This run uses the IHP SG13G2 PDK with a modified .lib file. The gates' delay, capacitance and power values were changed, so the results differ from those of the original IHP SG13G2. The other PDK files (.lef, .gds, wire RC) are unchanged.

**config.mk**
```make
export PLATFORM = ihp-sg13g2
export DESIGN_NAME = weight_stream_bram
export DESIGN_NICKNAME = d
export VERILOG_FILES = /design/src/rtl/ann_pkg.sv /design/src/rtl/weight_skid_fifo.sv /design/src/rtl/weight_stream_bram.sv
export SDC_FILE = /design/constraint.sdc
export NUM_CORES = 1
export LEC_CHECK = 0
export ABC_AREA = 1
export ABC_CLOCK_PERIOD_IN_PS = 2150
export BUFFER_PORTS_ARGS = -buffer_cell sg13g2_buf_1
export CAP_MARGIN = 30
export CORE_ASPECT_RATIO = 1.4
export CORE_UTILIZATION = 50
export CTS_BUF_LIST = sg13g2_buf_4 sg13g2_buf_8
export CTS_CLUSTER_DIAMETER = 40
export DETAILED_ROUTE_END_ITERATION = 12
export LIB_FILES = /design/modified/sg13g2_stdcell_typ_1p20V_25C.lib
export PLACE_DENSITY = 0.71
export SYNTH_ARGS = -nofsm -noshare
export SYNTH_HDL_FRONTEND = slang
export SYNTH_SLANG_ARGS = --single-unit
```
**constraint.sdc**
```tcl
create_clock -name CLK -period 2.15 [get_ports CLK]
set_clock_uncertainty 0.15 [all_clocks]
set_input_delay 0.215 -clock CLK [delete_from_list [all_inputs] [get_ports CLK]]
set_output_delay 0.215 -clock CLK [all_outputs]
set_load 0.005 [all_outputs]
```
**src/rtl/ann_pkg.sv**
```systemverilog
// Shared ANN datapath types: weight word format and weight-stream FSM states.
package ann_pkg;

    localparam int DATA_W_DEF = 16;
    localparam int DEPTH_DEF  = 28;

    typedef logic signed [DATA_W_DEF-1:0] weight_t;

    typedef enum logic {
        S_IDLE   = 1'b0,
        S_STREAM = 1'b1
    } ws_state_t;

    function automatic int addr_w(input int depth);
        return (depth > 1) ? $clog2(depth) : 1;
    endfunction

endpackage

```
**src/rtl/weight_skid_fifo.sv**
```systemverilog
// Two-entry output buffer between the weight RAM read port and the MAC handshake.
module weight_skid_fifo #(
    parameter int W = 17
) (
    input  logic         i_clk,
    input  logic         i_rst,
    input  logic         i_push,
    input  logic [W-1:0] i_din,
    input  logic         i_pop,
    output logic         o_valid,
    output logic [W-1:0] o_dout,
    output logic [1:0]   o_count
);

    logic [W-1:0] r_mem [2];
    logic         r_wptr;
    logic         r_rptr;
    logic [1:0]   r_count;

    always_ff @(posedge i_clk or posedge i_rst) begin
        if (i_rst) begin
            r_mem[0] <= '0;
            r_mem[1] <= '0;
            r_wptr   <= 1'b0;
            r_rptr   <= 1'b0;
            r_count  <= 2'd0;
        end else begin
            if (i_push) begin
                r_mem[r_wptr] <= i_din;
                r_wptr        <= ~r_wptr;
            end
            if (i_pop) begin
                r_rptr <= ~r_rptr;
            end
            r_count <= r_count + {1'b0, i_push} - {1'b0, i_pop};
        end
    end

    assign o_valid = (r_count != 2'd0);
    assign o_dout  = r_mem[r_rptr];
    assign o_count = r_count;

endmodule

```
**src/rtl/weight_stream_bram.sv**
```systemverilog
// Per-neuron weight store: block RAM, host rewrite port, and a
// valid/ready burst streamer with wrap-around addressing.
module weight_stream_bram
    import ann_pkg::*;
#(
    parameter int DATA_W    = DATA_W_DEF,
    parameter int DEPTH     = DEPTH_DEF,
    parameter int ADDR_W    = addr_w(DEPTH),
    parameter     INIT_FILE = "weight_0_0.txt"
) (
    input  logic              CLK,
    input  logic              RST,
    input  logic              LD_WE,
    input  logic [ADDR_W-1:0] LD_ADDR,
    input  logic [DATA_W-1:0] LD_DATA,
    output logic              LD_ERR,
    input  logic              START,
    input  logic [ADDR_W-1:0] BASE,
    input  logic [ADDR_W:0]   LEN,
    output logic              W_VALID,
    input  logic              W_READY,
    output logic [DATA_W-1:0] W_DATA,
    output logic              W_LAST,
    output logic              BUSY
);

    localparam logic [ADDR_W-1:0] LAST_ADDR = ADDR_W'(DEPTH - 1);
    localparam logic [ADDR_W:0]   LEN_MAX   = (ADDR_W + 1)'(DEPTH);
    localparam logic [ADDR_W:0]   ONE_L     = (ADDR_W + 1)'(1);

    (* ram_style = "block" *)
    logic [DATA_W-1:0] r_ram [DEPTH];

    ws_state_t         r_state;
    ws_state_t         w_state_nxt;
    logic [ADDR_W-1:0] r_rd_addr;
    logic [ADDR_W:0]   r_issued;
    logic [ADDR_W:0]   r_len;
    logic              r_rd_vld;
    logic              r_rd_last;
    logic [DATA_W-1:0] r_rd_data;
    logic              r_ld_err;

    logic              w_busy;
    logic              w_start_ok;
    logic              w_wr_ok;
    logic              w_issue;
    logic              w_pop;
    logic              w_fifo_valid;
    logic [DATA_W:0]   w_fifo_dout;
    logic [1:0]        w_fifo_cnt;
    logic [2:0]        w_occ;
    logic [ADDR_W:0]   w_issued_inc;
    logic [ADDR_W-1:0] w_addr_nxt;

    assign w_busy       = (r_state == S_STREAM);
    assign w_start_ok   = START && (LEN != '0) && (LEN <= LEN_MAX)
                          && (BASE <= LAST_ADDR);
    assign w_wr_ok      = LD_WE && !w_busy && (LD_ADDR <= LAST_ADDR);
    assign w_pop        = w_fifo_valid && W_READY;
    assign w_issued_inc = r_issued + ONE_L;
    assign w_addr_nxt   = (r_rd_addr == LAST_ADDR) ? '0
                          : r_rd_addr + ADDR_W'(1);

    // Words buffered or in flight after this edge; a new read lands one
    // cycle later, so it needs that count to leave a free slot.
    assign w_occ   = {1'b0, w_fifo_cnt} + {2'b0, r_rd_vld} - {2'b0, w_pop};
    assign w_issue = w_busy && (r_issued != r_len) && (w_occ <= 3'd1);

    always_comb begin
        w_state_nxt = r_state;
        unique case (r_state)
            S_IDLE: begin
                if (w_start_ok) begin
                    w_state_nxt = S_STREAM;
                end
            end
            S_STREAM: begin
                if (w_pop && w_fifo_dout[DATA_W]) begin
                    w_state_nxt = S_IDLE;
                end
            end
            default: w_state_nxt = S_IDLE;
        endcase
    end

    always_ff @(posedge CLK or posedge RST) begin
        if (RST) begin
            r_state   <= S_IDLE;
            r_rd_addr <= '0;
            r_issued  <= '0;
            r_len     <= '0;
            r_rd_vld  <= 1'b0;
            r_rd_last <= 1'b0;
            r_ld_err  <= 1'b0;
        end else begin
            r_state   <= w_state_nxt;
            r_ld_err  <= LD_WE && !w_wr_ok;
            r_rd_vld  <= w_issue;
            r_rd_last <= w_issue && (w_issued_inc == r_len);
            if (!w_busy && w_start_ok) begin
                r_rd_addr <= BASE;
                r_issued  <= '0;
                r_len     <= LEN;
            end else if (w_issue) begin
                r_rd_addr <= w_addr_nxt;
                r_issued  <= w_issued_inc;
            end
        end
    end

    // RAM array and read register carry no reset so they map onto block RAM.
    always_ff @(posedge CLK) begin
        if (w_wr_ok) begin
            r_ram[LD_ADDR] <= LD_DATA;
        end
        if (w_issue) begin
            r_rd_data <= r_ram[r_rd_addr];
        end
    end

    weight_skid_fifo #(
        .W (DATA_W + 1)
    ) u_skid (
        .i_clk   (CLK),
        .i_rst   (RST),
        .i_push  (r_rd_vld),
        .i_din   ({r_rd_last, r_rd_data}),
        .i_pop   (w_pop),
        .o_valid (w_fifo_valid),
        .o_dout  (w_fifo_dout),
        .o_count (w_fifo_cnt)
    );

    assign W_VALID = w_fifo_valid;
    assign W_DATA  = w_fifo_dout[DATA_W-1:0];
    assign W_LAST  = w_fifo_valid && w_fifo_dout[DATA_W];
    assign BUSY    = w_busy;
    assign LD_ERR  = r_ld_err;

endmodule

```
**ihp-sg13g2_excerpts/config.mk**
```make
# From ihp-sg13g2/config.mk (excerpt)
# The design's config.mk overrides what is set with ?=.
export DONT_USE_CELLS += \
sg13g2_lgcp_1 \
sg13g2_sighold \
sg13g2_slgcp_1 \
sg13g2_dfrbp_2
export IO_PLACER_V ?= Metal2
export IO_PLACER_H ?= Metal3
export CORE_MARGIN ?= 17.5
export PLACE_DENSITY ?= 0.65
export MIN_ROUTING_LAYER    ?= Metal2
export MAX_ROUTING_LAYER    ?= Metal5
```
**ihp-sg13g2_excerpts/tech.lef**
```lef
# From ihp-sg13g2/lef/sg13g2_tech.lef (excerpt)
LAYER Metal1
  TYPE ROUTING ;
  DIRECTION HORIZONTAL ;
  PITCH 0.42 ;
  WIDTH 0.16 ;
END Metal1
LAYER Metal2
  TYPE ROUTING ;
  DIRECTION VERTICAL ;
  PITCH 0.48 ;
  WIDTH 0.20 ;
END Metal2
LAYER Metal3
  TYPE ROUTING ;
  DIRECTION HORIZONTAL ;
  PITCH 0.42 ;
  WIDTH 0.20 ;
END Metal3
LAYER Metal4
  TYPE ROUTING ;
  DIRECTION VERTICAL ;
  PITCH 0.48 ;
  WIDTH 0.20 ;
END Metal4
LAYER Metal5
  TYPE ROUTING ;
  DIRECTION HORIZONTAL ;
  PITCH 0.42 ;
  WIDTH 0.20 ;
END Metal5
# From ihp-sg13g2/lef/sg13g2_stdcell.lef (excerpt)
SITE CoreSite
  CLASS CORE ;
  SIZE 0.48 BY 3.78 ;
END CoreSite
```
**ihp-sg13g2_excerpts/setRC.tcl**
```tcl
# From ihp-sg13g2/setRC.tcl (excerpt)
# kohm/um and pF/um, for estimates until the routed wires are extracted.
set_layer_rc -layer Metal2 -resistance 2.53519E-03 -capacitance 1.69121E-04
set_layer_rc -layer Metal3 -resistance 1.54329E-03 -capacitance 1.82832E-04
set_layer_rc -layer Metal4 -resistance 6.31424E-04 -capacitance 1.66454E-04
set_layer_rc -layer Metal5 -resistance 6.84051E-04 -capacitance 8.57431E-05
set_wire_rc -signal -resistance 2.07259E-03 -capacitance 1.73072E-04
set_wire_rc -clock -resistance 2.48603E-03 -capacitance 1.44812E-04
```
**ihp-sg13g2_excerpts/modified/cells.lib**
```liberty
/* modified .lib (not the original values) */
/* An excerpt, not the whole library; the values are the modified ones that the flow read. Cells:
   for some kinds of gate, the type with the most instances after synthesis of the first run. Some
   cells of the worst setup path after layout of the first run are included. Some of that path's
   arcs have their delay table, with only the index points near the path's slews and loads. The
   other tables are samples, cut to their first index points. Everything else is left out. */
/* /design/modified/sg13g2_stdcell_typ_1p20V_25C.lib (modified) */
library (sg13g2_stdcell_typ_1p20V_25C) {
  delay_model : table_lookup;
  capacitive_load_unit (1,pf);
  leakage_power_unit : "1pW";
  time_unit : "1ns";
  voltage_unit : "1V";
  nom_voltage : 1.2;
  power_lut_template (POWER_7x7ds1) {
    variable_1 : input_transition_time;
    variable_2 : total_output_net_capacitance;
  }
  lu_table_template (TIMING_DELAY_7x7ds1) {
    variable_1 : input_net_transition;
    variable_2 : total_output_net_capacitance;
  }
  power_lut_template (passive_POWER_7x1ds1) {
    variable_1 : input_transition_time;
  }
  cell (sg13g2_a21oi_1) {
    area : 9.072;
    cell_leakage_power : 154.544;
    pin (Y) {
      direction : "output";
      function : "!((A1*A2)+B1)";
      timing () {
        related_pin : "A2";
        timing_sense : negative_unate;
        timing_type : combinational;
        cell_fall (TIMING_DELAY_7x7ds1) {
          index_1 ("0.174, 0.3294, 0.6408");
          index_2 ("0.001, 0.0234");
          values ( \
            "0.100601, 0.228715", \
            "0.129565, 0.287383", \
            "0.168951, 0.379305" \
          );
        }
      }
    }
    pin (A1) {
      direction : "input";
      capacitance : 0.00271253;
    }
    pin (A2) {
      direction : "input";
      capacitance : 0.00274454;
    }
    pin (B1) {
      direction : "input";
      capacitance : 0.00259046;
    }
  }
  cell (sg13g2_buf_1) {
    area : 7.2576;
    pin (X) {
      direction : "output";
      function : "A";
      timing () {
        related_pin : "A";
        timing_sense : positive_unate;
        timing_type : combinational;
        cell_rise (TIMING_DELAY_7x7ds1) {
          index_1 ("0.0966, 0.174, 0.3294");
          index_2 ("0.001, 0.0234, 0.039");
          values ( \
            "0.0829743, 0.149228, 0.192875", \
            "0.103788, 0.170779, 0.214343", \
            "0.132908, 0.202704, 0.246186" \
          );
        }
      }
    }
    pin (A) {
      direction : "input";
      capacitance : 0.00269343;
    }
  }
  cell (sg13g2_buf_8) {
    area : 23.5872;
    cell_leakage_power : 1634.75;
    pin (X) {
      direction : "output";
      function : "A";
    }
    pin (A) {
      direction : "input";
      capacitance : 0.0101933;
    }
  }
  cell (sg13g2_dfrbpq_1) {
    area : 48.9888;
    cell_leakage_power : 740.248;
    pin (Q) {
      direction : "output";
      function : "IQ";
      timing () {
        related_pin : "CLK";
        timing_sense : non_unate;
        timing_type : rising_edge;
        cell_rise (TIMING_DELAY_7x7ds1) {
          index_1 ("0.0186, 0.0966");
          index_2 ("0.039, 0.0648");
          values ( \
            "0.365523, 0.464704", \
            "0.418325, 0.517011" \
          );
        }
      }
    }
    pin (CLK) {
      direction : "input";
      capacitance : 0.0034898;
      internal_power () {
        rise_power (passive_POWER_7x1ds1) {
          index_1 ("0.0186, 0.0966, 0.174");
          values ( \
            "0.00541293, 0.00522364, 0.00523658" \
          );
        }
      }
    }
    pin (D) {
      direction : "input";
      capacitance : 0.00178872;
    }
    pin (RESET_B) {
      direction : "input";
      capacitance : 0.00640919;
    }
    ff (IQ,IQN) {
      clear : "RESET_B'";
      clocked_on : "CLK";
      next_state : "D";
    }
  }
  cell (sg13g2_inv_1) {
    area : 5.4432;
    cell_leakage_power : 81.2741;
    pin (Y) {
      direction : "output";
      function : "!(A)";
      timing () {
        related_pin : "A";
        timing_sense : negative_unate;
        timing_type : combinational;
        cell_rise (TIMING_DELAY_7x7ds1) {
          index_1 ("0.0186, 0.0966");
          index_2 ("0.001, 0.0234");
          values ( \
            "0.0248833, 0.102725", \
            "0.0481984, 0.154129" \
          );
        }
      }
    }
    pin (A) {
      direction : "input";
      capacitance : 0.00312552;
    }
  }
  cell (sg13g2_mux2_1) {
    area : 18.144;
    cell_leakage_power : 613.384;
    pin (X) {
      direction : "output";
      function : "(!S*A0)+(S*A1)";
      timing () {
        related_pin : "A0";
        timing_sense : positive_unate;
        timing_type : combinational;
        cell_rise (TIMING_DELAY_7x7ds1) {
          index_1 ("0.0186, 0.0966");
          index_2 ("0.001, 0.0234");
          values ( \
            "0.0606548, 0.114873", \
            "0.08792, 0.142394" \
          );
        }
      }
    }
    pin (A0) {
      direction : "input";
      capacitance : 0.00300299;
    }
    pin (A1) {
      direction : "input";
      capacitance : 0.00311538;
    }
    pin (S) {
      direction : "input";
      capacitance : 0.00545433;
    }
  }
  cell (sg13g2_nand2_1) {
    area : 7.2576;
    cell_leakage_power : 207.176;
    pin (Y) {
      direction : "output";
      function : "!(A*B)";
      timing () {
        related_pin : "A";
        timing_sense : negative_unate;
        timing_type : combinational;
        cell_rise (TIMING_DELAY_7x7ds1) {
          index_1 ("0.0186, 0.0966, 0.174");
          index_2 ("0.001, 0.0234");
          values ( \
            "0.0231724, 0.0885975", \
            "0.0445797, 0.132103", \
            "0.0552629, 0.166574" \
          );
        }
      }
      internal_power () {
        related_pin : "B";
        rise_power (POWER_7x7ds1) {
          index_1 ("0.0186, 0.0966");
          index_2 ("0.001, 0.0234, 0.039");
          values ( \
            "0.0015537, 0.00167122, 0.00165156", \
            "0.00143219, 0.00156279, 0.00156693" \
          );
        }
      }
    }
    pin (A) {
      direction : "input";
      capacitance : 0.00259734;
    }
    pin (B) {
      direction : "input";
      capacitance : 0.00268031;
    }
  }
  cell (sg13g2_nor2_1) {
    area : 7.2576;
    cell_leakage_power : 184.09;
    pin (Y) {
      direction : "output";
      function : "!(A+B)";
      timing () {
        related_pin : "B";
        timing_sense : negative_unate;
        timing_type : combinational;
        cell_fall (TIMING_DELAY_7x7ds1) {
          index_1 ("0.0186, 0.0966, 0.174");
          index_2 ("0.001, 0.0234");
          values ( \
            "0.0217193, 0.0730032", \
            "0.0427645, 0.118583", \
            "0.0539982, 0.152615" \
          );
        }
      }
      internal_power () {
        related_pin : "B";
        rise_power (POWER_7x7ds1) {
          index_1 ("0.0186, 0.0966, 0.174");
          index_2 ("0.001, 0.0234, 0.039");
          values ( \
            "0.00203968, 0.00242118, 0.00242347", \
            "0.00196351, 0.00218989, 0.00222233", \
            "0.00210421, 0.0021697, 0.00218708" \
          );
        }
      }
    }
    pin (A) {
      direction : "input";
      capacitance : 0.00316231;
    }
    pin (B) {
      direction : "input";
      capacitance : 0.00303582;
    }
  }
  cell (sg13g2_o21ai_1) {
    area : 9.072;
    cell_leakage_power : 250.747;
    pin (Y) {
      direction : "output";
      function : "!((A1+A2)*B1)";
      timing () {
        related_pin : "A1";
        timing_sense : negative_unate;
        timing_type : combinational;
        cell_rise (TIMING_DELAY_7x7ds1) {
          index_1 ("0.0186, 0.0966");
          index_2 ("0.001, 0.0234, 0.039");
          values ( \
            "0.0728572, 0.243753, 0.360773", \
            "0.10393, 0.279075, 0.396402" \
          );
        }
      }
    }
    pin (A1) {
      direction : "input";
      capacitance : 0.00428187;
    }
    pin (A2) {
      direction : "input";
      capacitance : 0.00424256;
    }
    pin (B1) {
      direction : "input";
      capacitance : 0.00407623;
    }
  }
  cell (sg13g2_tiehi) {
    area : 7.2576;
    cell_leakage_power : 139.359;
    pin (L_HI) {
      direction : "output";
      function : "1";
    }
  }
  cell (sg13g2_xor2_1) {
    area : 14.5152;
    cell_leakage_power : 229.173;
    pin (X) {
      direction : "output";
      function : "(A^B)";
      timing () {
        related_pin : "A";
        timing_sense : non_unate;
        timing_type : combinational;
        cell_rise (TIMING_DELAY_7x7ds1) {
          index_1 ("0.0186, 0.0966");
          index_2 ("0.001, 0.0234, 0.039");
          values ( \
            "0.0798676, 0.259307, 0.382205", \
            "0.118782, 0.304323, 0.427621" \
          );
        }
      }
    }
    pin (A) {
      direction : "input";
      capacitance : 0.00586018;
    }
    pin (B) {
      direction : "input";
      capacitance : 0.00523832;
    }
  }
}
```
# results with the modified .lib
== Yosys cells after proc, flatten, opt, wreduce, memory -nomap -nowiden ==
Memory sizes are Yosys's and may differ from the RTL's. A register that Yosys moved wholly into a read port is not among the register bits.
Index checks and enable logic that the tools add are counted.
Cells by class
  add/subtract/negate cells: 6
  magnitude comparators: 7
  eq/ne operators: 3
  multiplexer cells: 16
  bitwise operators: 5
  reduce and logical (&&, ||, !) cells: 19
Operators with widths (count)
  2-to-1 mux 17 bit: 4
  bitwise mux 34 bit: 1
  demux 17 bit (select 1 bit): 1
  2-to-1 mux 5 bit: 3
  logical AND 1 bit: 14
  2-to-1 mux 6 bit: 2
  less-or-equal comparator 5 bit (second input constant): 2
  adder 6 x 1 -> 6 bit (second input constant): 1
  equality test 6 bit: 1
  less-or-equal comparator 6 x 5 -> 1 bit (second input constant): 1
  inequality test 6 bit: 1
  nonzero test 6 bit: 1
  adder 5 x 1 -> 5 bit (second input constant): 1
  equality test 5 bit (second input constant): 1
  >= comparator 2 bit (second input constant): 2
  2-to-1 mux 1 bit: 4
  inverter 1 -> 2 bit: 2
  nonzero test 2 bit: 2
  adder 2 x 1 -> 3 bit: 1
  less-or-equal comparator 3 x 1 -> 1 bit (second input constant): 1
  inverter 1 bit: 3
  subtractor 3 x 1 -> 3 bit: 1
  adder 2 x 1 -> 2 bit: 1
  logical NOT 1 bit: 2
  3 further kinds: 3
Storage, ports and cells
  register bits: 59
  bits in writable memories: 448
  input port bits: 37
  output and inout bits: 20
  word-level logic and storage cells: 69
  memories: 1
Memory list
  r_ram: words 28, bits a word 16, rd ports 1, clocked after Yosys merged registers in 1, write ports 1, line weight_stream_bram.sv:32  | logic [DATA_W-1:0] r_ram [DEPTH];

== Longest topological paths before layout ==
Gate-level depths: netlist of the first run.
  depth in word-level cells: 7
  gate-level depth with buffers: 14

== By module ==
From an unflattened synthesis of the first run, not the netlist that was laid out.
Unflattened totals
  cell total of the unflattened synthesis: 3161
  area, all modules: 50168.1 um^2
By module, submodules not included
  weight_stream_bram: times used 1, cells each 2984, area an instance 46958.4 um^2, seq. area each 23759.6 um^2
  weight_skid_fifo: times used 1, cells each 177, area an instance 3209.7 um^2, seq. area each 1861.6 um^2

== Worst setup path before layout of the first run ==
Ideal clock, no wire load.
  kind: reg-to-reg
  start point: reg r_rd_addr[1]
  end point: reg r_rd_data[9] (read register of r_ram)
  arrival: 1.010 ns
  data required time: 1.834 ns
  setup slack: 0.824 ns
  cell stages (with the launch flop): 13
  clock period less this slack: 1.326 ns
  cell sequence: dfrbpq_1 -> buf_8 -> nand2_2 -> buf_8 -> buf_16 -> buf_8 -> nor2b_1 -> nor2_1 -> nand3_1 -> nand3_1 -> a21oi_1 -> nor2_1 -> nor2_1
RTL lines
  start: declaration: line weight_stream_bram.sv:36  | logic [ADDR_W-1:0] r_rd_addr;
  start signal: assignment: line weight_stream_bram.sv:106  | r_rd_addr <= w_addr_nxt;
  end: declaration: line weight_stream_bram.sv:41  | logic [DATA_W-1:0] r_rd_data;

== Use of the excerpt's cells after synthesis of the first run ==
Instances and area
  nand2_1: count 702, total area 5094.8 um^2
  dfrbpq_1: count 523, total area 25621.1 um^2
  nor2_1: count 397, total area 2881.3 um^2
  o21ai_1: count 315, total area 2857.7 um^2
  inv_1: count 207, total area 1126.7 um^2
  a21oi_1: count 158, total area 1433.4 um^2
  buf_8: count 85, total area 2004.9 um^2
  buf_1: count 49, total area 355.6 um^2
  mux2_1: count 18, total area 326.6 um^2
  xor2_1: count 8, total area 116.1 um^2
  tiehi: count 1, total area 7.3 um^2
  other types (20): count 688, total area 8654.5 um^2
  all cells: count 3151, total area 50480.0 um^2

== Cell delays on the worst setup path of the routed design of the first run ==
Extracted parasitics: loads include the wires, and delays are computed at the effective capacitance, not at the whole load.
Launch
  kind: reg-to-reg
  clock arrival at the launching flip-flop: 0.3875 ns
Arcs
  dfrbpq_1: timing arc CLK to Q, edges rise to rise, input wire delay 0.0000 ns, input slew 0.0330 ns, output load 0.0403 pF, cell delay 0.3800 ns, output arrival 0.7676 ns
  buf_2: timing arc A to X, edges rise to rise, input wire delay 0.0005 ns, input slew 0.2324 ns, output load 0.0527 pF, cell delay 0.2124 ns, output arrival 0.9804 ns
  buf_1: timing arc A to X, edges rise to rise, input wire delay 0.0028 ns, input slew 0.1154 ns, output load 0.0348 pF, cell delay 0.1859 ns, output arrival 1.1691 ns
  nor3_1: timing arc A to Y, edges rise to fall, input wire delay 0.0009 ns, input slew 0.1478 ns, output load 0.0041 pF, cell delay 0.0812 ns, output arrival 1.2512 ns
  nor2_1: timing arc B to Y, edges fall to rise, input wire delay 0.0000 ns, input slew 0.0517 ns, output load 0.0129 pF, cell delay 0.1171 ns, output arrival 1.3683 ns
  nor2_1: timing arc B to Y, edges rise to fall, input wire delay 0.0003 ns, input slew 0.1228 ns, output load 0.0054 pF, cell delay 0.0629 ns, output arrival 1.4315 ns
  nor2_1: timing arc A to Y, edges fall to rise, input wire delay 0.0000 ns, input slew 0.0415 ns, output load 0.0208 pF, cell delay 0.1646 ns, output arrival 1.5962 ns
  a21oi_1: timing arc A2 to Y, edges rise to fall, input wire delay 0.0006 ns, input slew 0.1852 ns, output load 0.0050 pF, cell delay 0.1261 ns, output arrival 1.7228 ns
  nor2_1: timing arc A to Y, edges fall to rise, input wire delay 0.0000 ns, input slew 0.0736 ns, output load 0.0236 pF, cell delay 0.1937 ns, output arrival 1.9166 ns
  buf_1: timing arc A to X, edges rise to rise, input wire delay 0.0008 ns, input slew 0.2042 ns, output load 0.0103 pF, cell delay 0.1375 ns, output arrival 2.0550 ns
  nor2_1: timing arc B to Y, edges rise to fall, input wire delay 0.0002 ns, input slew 0.0552 ns, output load 0.0021 pF, cell delay 0.0346 ns, output arrival 2.0897 ns
End of the path
  arrival: 2.0897 ns
  data required time: 2.2315 ns
  setup slack: 0.1418 ns

# results with the modified .lib
==> results.toml, run 1 <==
[status]
status = "complete, but fails checks"
violations = "max-fanout violations"

[synth]
synth-xor-area-share_pct = 0.4313
synth_top_area_cell = "dfrbpq_1"
synth-seq-cells = 523
synth-simple-area-share_pct = 24.33
synth_top_cells_by_count = "nand2_1 (702), dfrbpq_1 (523), nor2_1 (397)"
yosys_warnings = 1
synthMuxAreaShare_pct = 0.6470
synth-seq-area-share_pct = 50.76
synth_compound_area_share_pct = 10.81
synth_area_leaders = "dfrbpq_1 (51%), nand2_1 (10%), nor2_1 (5.7%)"
synth.top_cell.area_share_pct = 50.76
yosysMostFrequentCell = "nand2_1"
netlist_instances = 3151
syn_area_mm2 = 0.05048
synth_comb_area_leader = "simple AND/OR/NAND/NOR gates"
synth.avg_cell_area_um2 = 16.02
ys.flop_type = "dfrbpq_1"
synth.distinct_cells = 31

[sta]
rsz0062_at_grt = "false"
postLayoutSetupSlackWorst_ps = 141.8
relSlewSlack_pct = 78.95
fanout_violations = 1
tightest_slew_ps = 527.9
max_freq_mhz = 498.0
hold_viol = 0
period_share_pct = 93.40
setup_viol = 0
report.final.slew_viol_count = 0
period_minus_slack_ps = 2008

[min_path]
hp-class = "input port to register"

[route]
via_count = 22810
vias_per_cell = 5.738
first_iter_violations = 1703
drc = 0
wl_per_cell_um = 26.91
ant_nets = 0
first_pass_iters = 5
totalWireLength_mm = 107.0

[worst_setup_path]
arrival_ps = 2090
slowest_delay_ps = 380
cp_max_fo = 7
crit_chain = "buf_2 -> buf_1 -> nor3_1 -> nor2_1 -> nor2_1 -> nor2_1 -> a21oi_1 -> nor2_1 -> buf_1 -> nor2_1"
cp-start-kind = "register"
path_buf_inv = 3
slowest_stage = "dfrbpq_1"
path_common_cell = "nor2_1"
crit_family = "simple AND/OR/NAND/NOR gates"
critPathCaptureType = "register"
crit_type = "register to register"
crit_required_ps = 2230

[placement]
place_congestion = 0.4861
place_inst = 3788
dp_hpwl_mm = 83.53
portBuffers = 56
dpl-instance-area_mm2 = 0.05217
dp_slack_ps = -23.89

[die]
tap_cells = 0
initial_core_util_pct = 50.36
io_pins = 57
core_mm2 = 0.1002
dieArea_mm2 = 0.1247
num_rows = 99
die_w_um = 303.5
die_h_um = 411.0

[pwr]
p_leak_uw = 7.010
p_per_area_mw_per_mm2 = 399.1
power.total_uw = 22250
irDropWorstVdd_mv = 13.71

[clock_tree]
cts.clk_slew.worst_paths_ps = 40
cts_root_buf = "buf_8"
cts_buffer_depth = 3
insertion_delay_ps = 390
cts_tree = "built"
htree_levels = 4
cts_made_buffers = 104
clock-sinks = 523

[flow_run]
drv_cap = 0

[layout]
final_core_util_pct = 55.63
final_nets = 3949
diodes = 0
area.growth.synth_to_final_pct = 10.45
drive_gt1_share_pct = 11.19
finalNonFillerCells = 3975
design_area_mm2 = 0.05575

[global_routing]
grtUsageTotal_pct = 11.05
antenna_found_initial = 0
grt_pass1_vias = 21860
grt_pass1_wl_mm = 159.7
grt_remaining_overflow = 0
grt_max_degree = 17
==> cell type report <==
| class | instances | area (um^2) |
|---|---|---|
| fillers | 5548 | 44480 |
| flip-flops and latches | 523 | 25620 |
| multi-input cells | 2133 | 18290 |
| repair buffers | 464 | 3888 |
| tie cells | 464 | 3368 |
| clock buffers | 122 | 2878 |
| inverters | 222 | 1292 |
| clock inverters | 47 | 417.3 |
==> worst register-to-register path: stages (launching register included) <==
cell      delay (ps)
dfrbpq_1         380
buf_2            210
buf_1            190
nor3_1            80
nor2_1           120
nor2_1            60
nor2_1           160
a21oi_1          130
nor2_1           190
buf_1            140
nor2_1            30
==> metrics by stage <==
step	TNS, ps	hold slack (ps)
2_1_floorplan	0	188.9
3_3_place_gp	-5.932	215.4
3_5_place_dp	-133.7	217.7
4_1_cts	0	7.773
5_1_grt	0	4.506
6_report	0	29.03
==> cells in the final DEF, fill, tap and decap left out, types with 4 or more instances in the layout <==
cell type and n:
nor3_1 31, buf_8 130, buf_4 19, buf_1 366
xor2_1 8, tiehi 464, inv_1 218, inv_4 15
nor2_1 397, inv_2 27, a22oi_1 6, nor3_2 4
nand3_1 204, nor2b_1 31, mux2_1 18, nor2b_2 11
nand2_2 31, nand2_1 702, a21oi_1 158, dfrbpq_1 523
buf_2 54, o21ai_1 315, xnor2_1 7, inv_8 9
nor2_2 68, a21oi_2 76, nand2b_1 61, dlygate4sd3_1 17
==> path summary, 6_finish.rpt <==
kind                       slack (ps)  cells after the start                end             start
max                               140                     10       r_rd_data[9]      r_rd_addr[1]
min                                30                      3        r_ram[6][9]        LD_DATA[9]
max reg2reg                       140                     10       r_rd_data[9]      r_rd_addr[1]
min reg2reg                       230                      1   u_skid.r_mem[11]  u_skid.r_mem[11]
max in group asynchronous         920                      5   u_skid.r_mem[24]               RST
min in group asynchronous         400                      3  u_skid.o_count[1]               RST
==> routing by layer <==
| layer | track usage, % | wire [um] | vias to the layer above |
|---|---|---|---|
| Metal5 | 0 | 71 | - |
| Metal2 | 29.34 | 57520 | 10490 |
| Metal4 | 0.7029 | 7225 | 10 |
| Metal3 | 15.62 | 42160 | 758 |
| Metal1 | - | - | 11550 |
==> where the power goes <==
group	internal (uW)	total [uW]	switching [uW]
clock	2500	5930	3420
sequential	7740	8480	736
combinational	2310	7840	5530
==> state kept, by name, indices dropped and copies added (netlist names), 2 cells and up <==
signal,flops
r_rd_addr,5
r_rd_data,16
u_skid.r_mem,34
u_skid.o_count,2
r_ram,448
r_len,6
r_issued,6
==> cells by family after synthesis <==
logic type,count (synthesis)
AOI/OAI and AO/OA,555
xor gates and xnor gates,15
buffers and inverters,494
DFF,523
muxes,18
other,1
and+or+nand+nor,1545
==> timing repair <==
| item | CTS | global route |
|---|---|---|
| hold buffers | 17 | 0 |
| endpoints found under the hold margin | 35 | 0 |
| setup buffers | 0 | 1 |
| gates resized for setup | 1 | 0 |
| setup endpoints to repair | 43 | 4 |
No activity file was read; power rests on OpenSTA's default activity.
==> run 2: changes to the inputs <==
--- a/config.mk
+++ b/config.mk
@@ -10,12 +10,13 @@
 export BUFFER_PORTS_ARGS = -buffer_cell sg13g2_buf_1
 export CAP_MARGIN = 30
 export CORE_ASPECT_RATIO = 1.4
+export CORE_MARGIN = 20
 export CORE_UTILIZATION = 50
 export CTS_BUF_LIST = sg13g2_buf_4 sg13g2_buf_8
 export CTS_CLUSTER_DIAMETER = 40
 export DETAILED_ROUTE_END_ITERATION = 12
 export LIB_FILES = /design/modified/sg13g2_stdcell_typ_1p20V_25C.lib
-export PLACE_DENSITY = 0.71
+export PLACE_DENSITY_LB_ADDON = 0.08
 export SYNTH_ARGS = -nofsm -noshare
 export SYNTH_HDL_FRONTEND = slang
 export SYNTH_SLANG_ARGS = --single-unit
# results with the modified .lib
==> results.toml, run 2 (synthesis results as in run 1) <==
[pwr]
p_leak_uw = 6.713
seq_power_share_pct = 36.8
p_int_uw = 13130
p_switching_uw = 10040
irDropWorstVdd_mv = 21.81
p_per_area_mw_per_mm2 = 408.4
p_sw_share_pct = 43.31
clkPwrFrac_pct = 29.4
p_comb_share_pct = 33.7

[layout]
multi_input_area_mm2 = 0.01829
top_regs = "r_ram: 448 flops, u_skid.r_mem: 34 flops, r_rd_data: 16 flops"
regMostFlops = "r_ram"
area.growth.synth_to_final_pct = 12.42
final_nets = 3976
drive_gt1_share_pct = 12.24
layout_commonest_cell = "nand2_1"
seq_area_mm2 = 0.02562
diodes = 0
fillers = 5616
largest_reg_flops = 448
layout_common_cells = "nand2_1 (702), dfrbpq_1 (521), tiehi (464)"

[route]
ant_nets = 0
first_iter_violations = 1200
wl_metal4_mm = 4.772
totalWireLength_mm = 110.7
first_pass_iters = 5
vias_per_cell = 5.635
drc = 0
wl_metal2_mm = 58.87
wl_per_cell_um = 27.48
metal3_length_mm = 46.89
via_count = 22690
routed.top_layer = "Metal5"

[worst_setup_path]
critPathCaptureType = "register"
r2r_start = "r_rd_addr[1]"
reg2reg_depth = 12
cp_max_fo = 8
crit_required_ps = 2240
arrival_ps = 2040
crit_type = "register to register"
reg2reg_setup_slack_ps = 200
r2r_end = "r_rd_data[12]"
cp-start-kind = "register"

[placement]
portBuffers = 56
place_congestion = 0.4717
dp_hpwl_mm = 85.99

[die]
num_rows = 98
die_h_um = 416.0
dieArea_mm2 = 0.1283
initial_core_util_pct = 50.79
tap_cells = 0
die_w_um = 308.5
core_mm2 = 0.09940
io_pins = 57

[flow_run]
drv_cap = 0

[global_routing]
grt_pass1_wl_mm = 164.8
grt_remaining_overflow = 0
grt_max_degree = 17
grt_pass1_vias = 22200
antenna_found_initial = 2
grtUsageTotal_pct = 11.23

[clock_tree]
cts_root_buf = "buf_8"
cts_tree = "built"
clock-sinks = 523
cts.clk_slew.worst_paths_ps = 40
htree_levels = 4
insertion_delay_ps = 410
cts_made_buffers = 117
cts_buffer_depth = 3
cts_setup_buffers = 0

[sta]
hold_viol = 0
period_minus_slack_ps = 1949
tightest_slew_ps = 518.4
fin_tns_setup_ps = 0
timing.hold.ws_ps = 45.90
relSlewSlack_pct = 79.32
max_freq_mhz = 513.0
fanout_violations = 1
rsz0062_at_grt = "false"
setup_viol = 0
period_share_pct = 90.66
report.final.slew_viol_count = 0

[min_path]
hp-class = "input port to register"
worstHoldStart = "BASE[1]"
hold_path_end = "r_rd_addr[1]"
whs_path_depth = 5

[status]
violations = "max-fanout violations"
status = "complete, but fails checks"
-- run 2: changes by cell type in the layout (fill, tap and decap cells not counted), sizes merged --
cell / previous run / this run
buf: 569 / 604
inv: 269 / 283
dlygate4sd3: 17 / 20
-- run 2: worst max path at each step --
| stage | slack, ps | endpoint | from |
|---|---|---|---|
| detailed placement | 160 | r_rd_data[3] | r_rd_addr[0] |
| global route | 50 | r_rd_data[10] | r_rd_addr[1] |
| global placement | 190 | r_ram[8][10] | BUSY |
| floorplan | 660 | BUSY | RST |
| finish | 200 | r_rd_data[12] | r_rd_addr[1] |
| CTS | 140 | r_ram[8][10] | BUSY |
-- run 2: cell type report --
cell class,instances,area share (%)
tie,464,5.934
clock buffer,146,6.068
inverter,222,2.276
multi-input combinational,2133,32.23
sequential,523,45.15
clock inverter,61,1.045
timing repair buffer,478,7.296
-- run 2: worst max-delay path: stages (launching register included) --
cell and delay [ps]:
dfrbpq_1 320, buf_8 130, buf_1 200, buf_1 230, buf_1 200, nand3_1 110, nand2_1 60, nor2_1 40
nor2_1 60, nor2_1 80, a21oi_1 110, nor2_1 60, nor2_1 50
-- run 2: stage by stage --
step	power, uW	setup WS (ps)	std cells	util [%]	area (um^2)
3_5_place_dp	16380	160.0	3800	52.70	52380
3_3_place_gp	16230	189.8	3800	52.70	52380
4_1_cts	23230	138.0	4027	57.09	56740
6_report	23170	200.7	4027	57.09	56750
2_1_floorplan	13770	657.0	3614	-	53840
5_1_grt	24800	50.50	4027	57.09	56750
-- run 2: timing repair --
| action | 4_1_cts | 5_1_grt |
|---|---|---|
| hold buffers | 20 | 0 |
| gates resized for setup | 0 | 3 |
| endpoints found under the hold margin | 47 | 0 |
| setup endpoints to repair | 0 | 7 |
-- run 2: power groups by stage --
stage                     Clock, uW  Sequential (uW)  Combinational (uW)
after detailed placement          0             8610                7770
after global routing           7260             8700                8850
after floorplan                   0             8210                5560
after global placement            0             8560                7670
final                          6820             8540                7810
after CTS                      6830             8560                7840
-- run 2: metal layers --
metal,global-route usage [%],up-vias
Metal4,0.3232,6
Metal1,-,11650
Metal3,17.23,601
Metal2,28.39,10430
Metal5,0.04031,-
==> run 3: changes to the inputs <==
--- a/config.mk
+++ b/config.mk
@@ -7,7 +7,7 @@
 export LEC_CHECK = 0
 export ABC_AREA = 1
 export ABC_CLOCK_PERIOD_IN_PS = 2150
-export BUFFER_PORTS_ARGS = -buffer_cell sg13g2_buf_1
+export BUFFER_PORTS_ARGS = -buffer_cell sg13g2_buf_2
 export CAP_MARGIN = 30
 export CORE_ASPECT_RATIO = 1.4
 export CORE_MARGIN = 20
# results with the modified .lib
==> results.toml, run 3 (synthesis results as in run 1) <==
[status]
status = "complete, but fails checks"
violations = "max-fanout violations"

[worst_setup_path]
reg2reg_setup_slack_ps = 150
crit_type = "register to register"
crit_chain = "buf_8 -> inv_8 -> nand2_2 -> buf_4 -> buf_1 -> nor2b_1 -> nor2_1 -> nand2_1 -> nand2_1 -> nand3_1 -> nand2_1 -> nand2_1 -> nor2_1 -> nor2b_1"
crit_family = "simple AND/OR/NAND/NOR gates"
cp.depth = 14
cp_max_fo = 8
path_common_cell = "nand2_1"
slowest_delay_ps = 270
critPathCaptureType = "register"
crit_required_ps = 2250
r2r_start = "r_rd_addr[0]"
slowest_stage = "dfrbpq_1"
cp-start-kind = "register"
arrival_ps = 2100
reg2reg_depth = 14
path_buf_inv = 4
r2r_end = "r_rd_data[14]"

[clock_tree]
cts_tree = "built"
cts_made_buffers = 115
insertion_delay_ps = 420
cts_root_buf = "buf_8"
cts.clk_slew.worst_paths_ps = 30
cts_buffer_depth = 3
htree_levels = 4
clock-sinks = 523

[layout]
fillers = 5610
regMostFlops = "r_ram"
layout_common_cells = "nand2_1 (701), dfrbpq_1 (521), tiehi (464)"
diodes = 0
layout_commonest_cell = "nand2_1"
drive_gt1_share_pct = 12.75
final_nets = 3981
multi_input_area_mm2 = 0.01829
area.growth.synth_to_final_pct = 12.35
largest_reg_flops = 448
top_regs = "r_ram: 448 flops, u_skid.r_mem: 34 flops, r_rd_data: 16 flops"
seq_area_mm2 = 0.02562

[global_routing]
grt_max_degree = 17
grt_pass1_vias = 22320
grt_remaining_overflow = 0
busiest_layer = "Metal2"
grtUsageTotal_pct = 11.16
metal3_usage_pct = 17.34
grt_pass1_wl_mm = 163.7
antenna_found_initial = 1
grt.metal2_usage_pct = 28.24
grt_util_metal4_pct = 0.06926

[pwr]
p_leak_uw = 6.712
p_per_area_mw_per_mm2 = 406.5
irDropWorstVdd_mv = 36.94

[die]
dieArea_mm2 = 0.1283
die_h_um = 416.0
core_mm2 = 0.09940
num_rows = 98
tap_cells = 0
initial_core_util_pct = 50.79
die_w_um = 308.5
io_pins = 57

[route]
wl_metal4_mm = 4.522
via_count = 22500
first_pass_iters = 5
wl_metal2_mm = 58.17
wl_per_cell_um = 27.13
vias_per_cell = 5.584
metal3_length_mm = 46.57
totalWireLength_mm = 109.3
first_iter_violations = 1179
drc = 0
ant_nets = 0

[min_path]
worstHoldStart = "BASE[1]"
whs_path_depth = 5
hp-class = "input port to register"
hold_path_end = "r_rd_addr[1]"

[sta]
fanout_violations = 1
relSlewSlack_pct = 78.23
fin_tns_setup_ps = 0
max_freq_mhz = 500.3
hold_viol = 0
rsz0062_at_grt = "false"
tightest_slew_ps = 546.0
postLayoutSetupSlackWorst_ps = 151.1
report.final.slew_viol_count = 0
timing.hold.ws_ps = 89.88
period_minus_slack_ps = 1999
period_share_pct = 92.97
setup_viol = 0

[placement]
portBuffers = 56
place_congestion = 0.4774
dp_hpwl_mm = 84.90
dp_slack_ps = 60.28

[flow_run]
drv_cap = 0
==> run 3: through the flow <==
step                cell area, um^2  std cells  power [uW]  utilization [%]
floorplan                     53840       3614       13770                -
global placement              52240       3798       16180            52.56
detailed placement            52240       3798       16320            52.56
CTS                           56710       4030       23090            57.05
global route                  56710       4030       24720            57.06
finish                        56710       4030       23050            57.06
==> run 3: power breakdown <==
group | switching (uW) | internal, uW | total, uW
clock | 3750 | 3000 | 6760
sequential | 749 | 7750 | 8500
combinational | 5490 | 2310 | 7800
==> run 3: layout make-up <==
type,count,share of cell area (%)
Clock buffer,146,6.072
Clock inverter,57,0.9694
Inverter,222,2.278
Multi-Input combinational cell,2133,32.24
Sequential cell,523,45.18
Tie cell,464,5.938
Timing Repair Buffer,485,7.317
==> run 3: what timing repair did <==
action / 4_1_cts / 5_1_grt
hold buffers: 29 / 0
setup endpoints to repair: 0 / 49
setup buffers: 0 / 0
hold endpoints to repair: 92 / 0
gates resized for setup: 0 / 3
==> run 3: worst register-to-register path, stage by stage, from the launching register on <==
cell and delay (ps):
dfrbpq_1 270, buf_8 120, inv_8 70, nand2_2 150, buf_4 200, buf_1 150
nor2b_1 60, nor2_1 60, nand2_1 70, nand2_1 40, nand3_1 260, nand2_1 80
nand2_1 60, nor2_1 60, nor2b_1 40
==> run 3: how the worst max path moves through the flow <==
stage                       startpoint       endpoint  slack (ps)
after floorplan                    RST           BUSY         660
after global placement    r_rd_addr[1]   r_rd_addr[2]          70
after detailed placement  r_rd_addr[1]   r_rd_addr[2]          60
after CTS                 r_rd_addr[1]   r_rd_addr[2]          60
after global routing      r_rd_addr[0]   r_rd_data[2]          30
final                     r_rd_addr[0]  r_rd_data[14]         150
==> run 3: per-layer routing <==
metal   share of wire (%)  up-vias
Metal1                  -    11640
Metal2                 53    10320
Metal3                 43      535
Metal4                4.1        8
Metal5              0.067        -
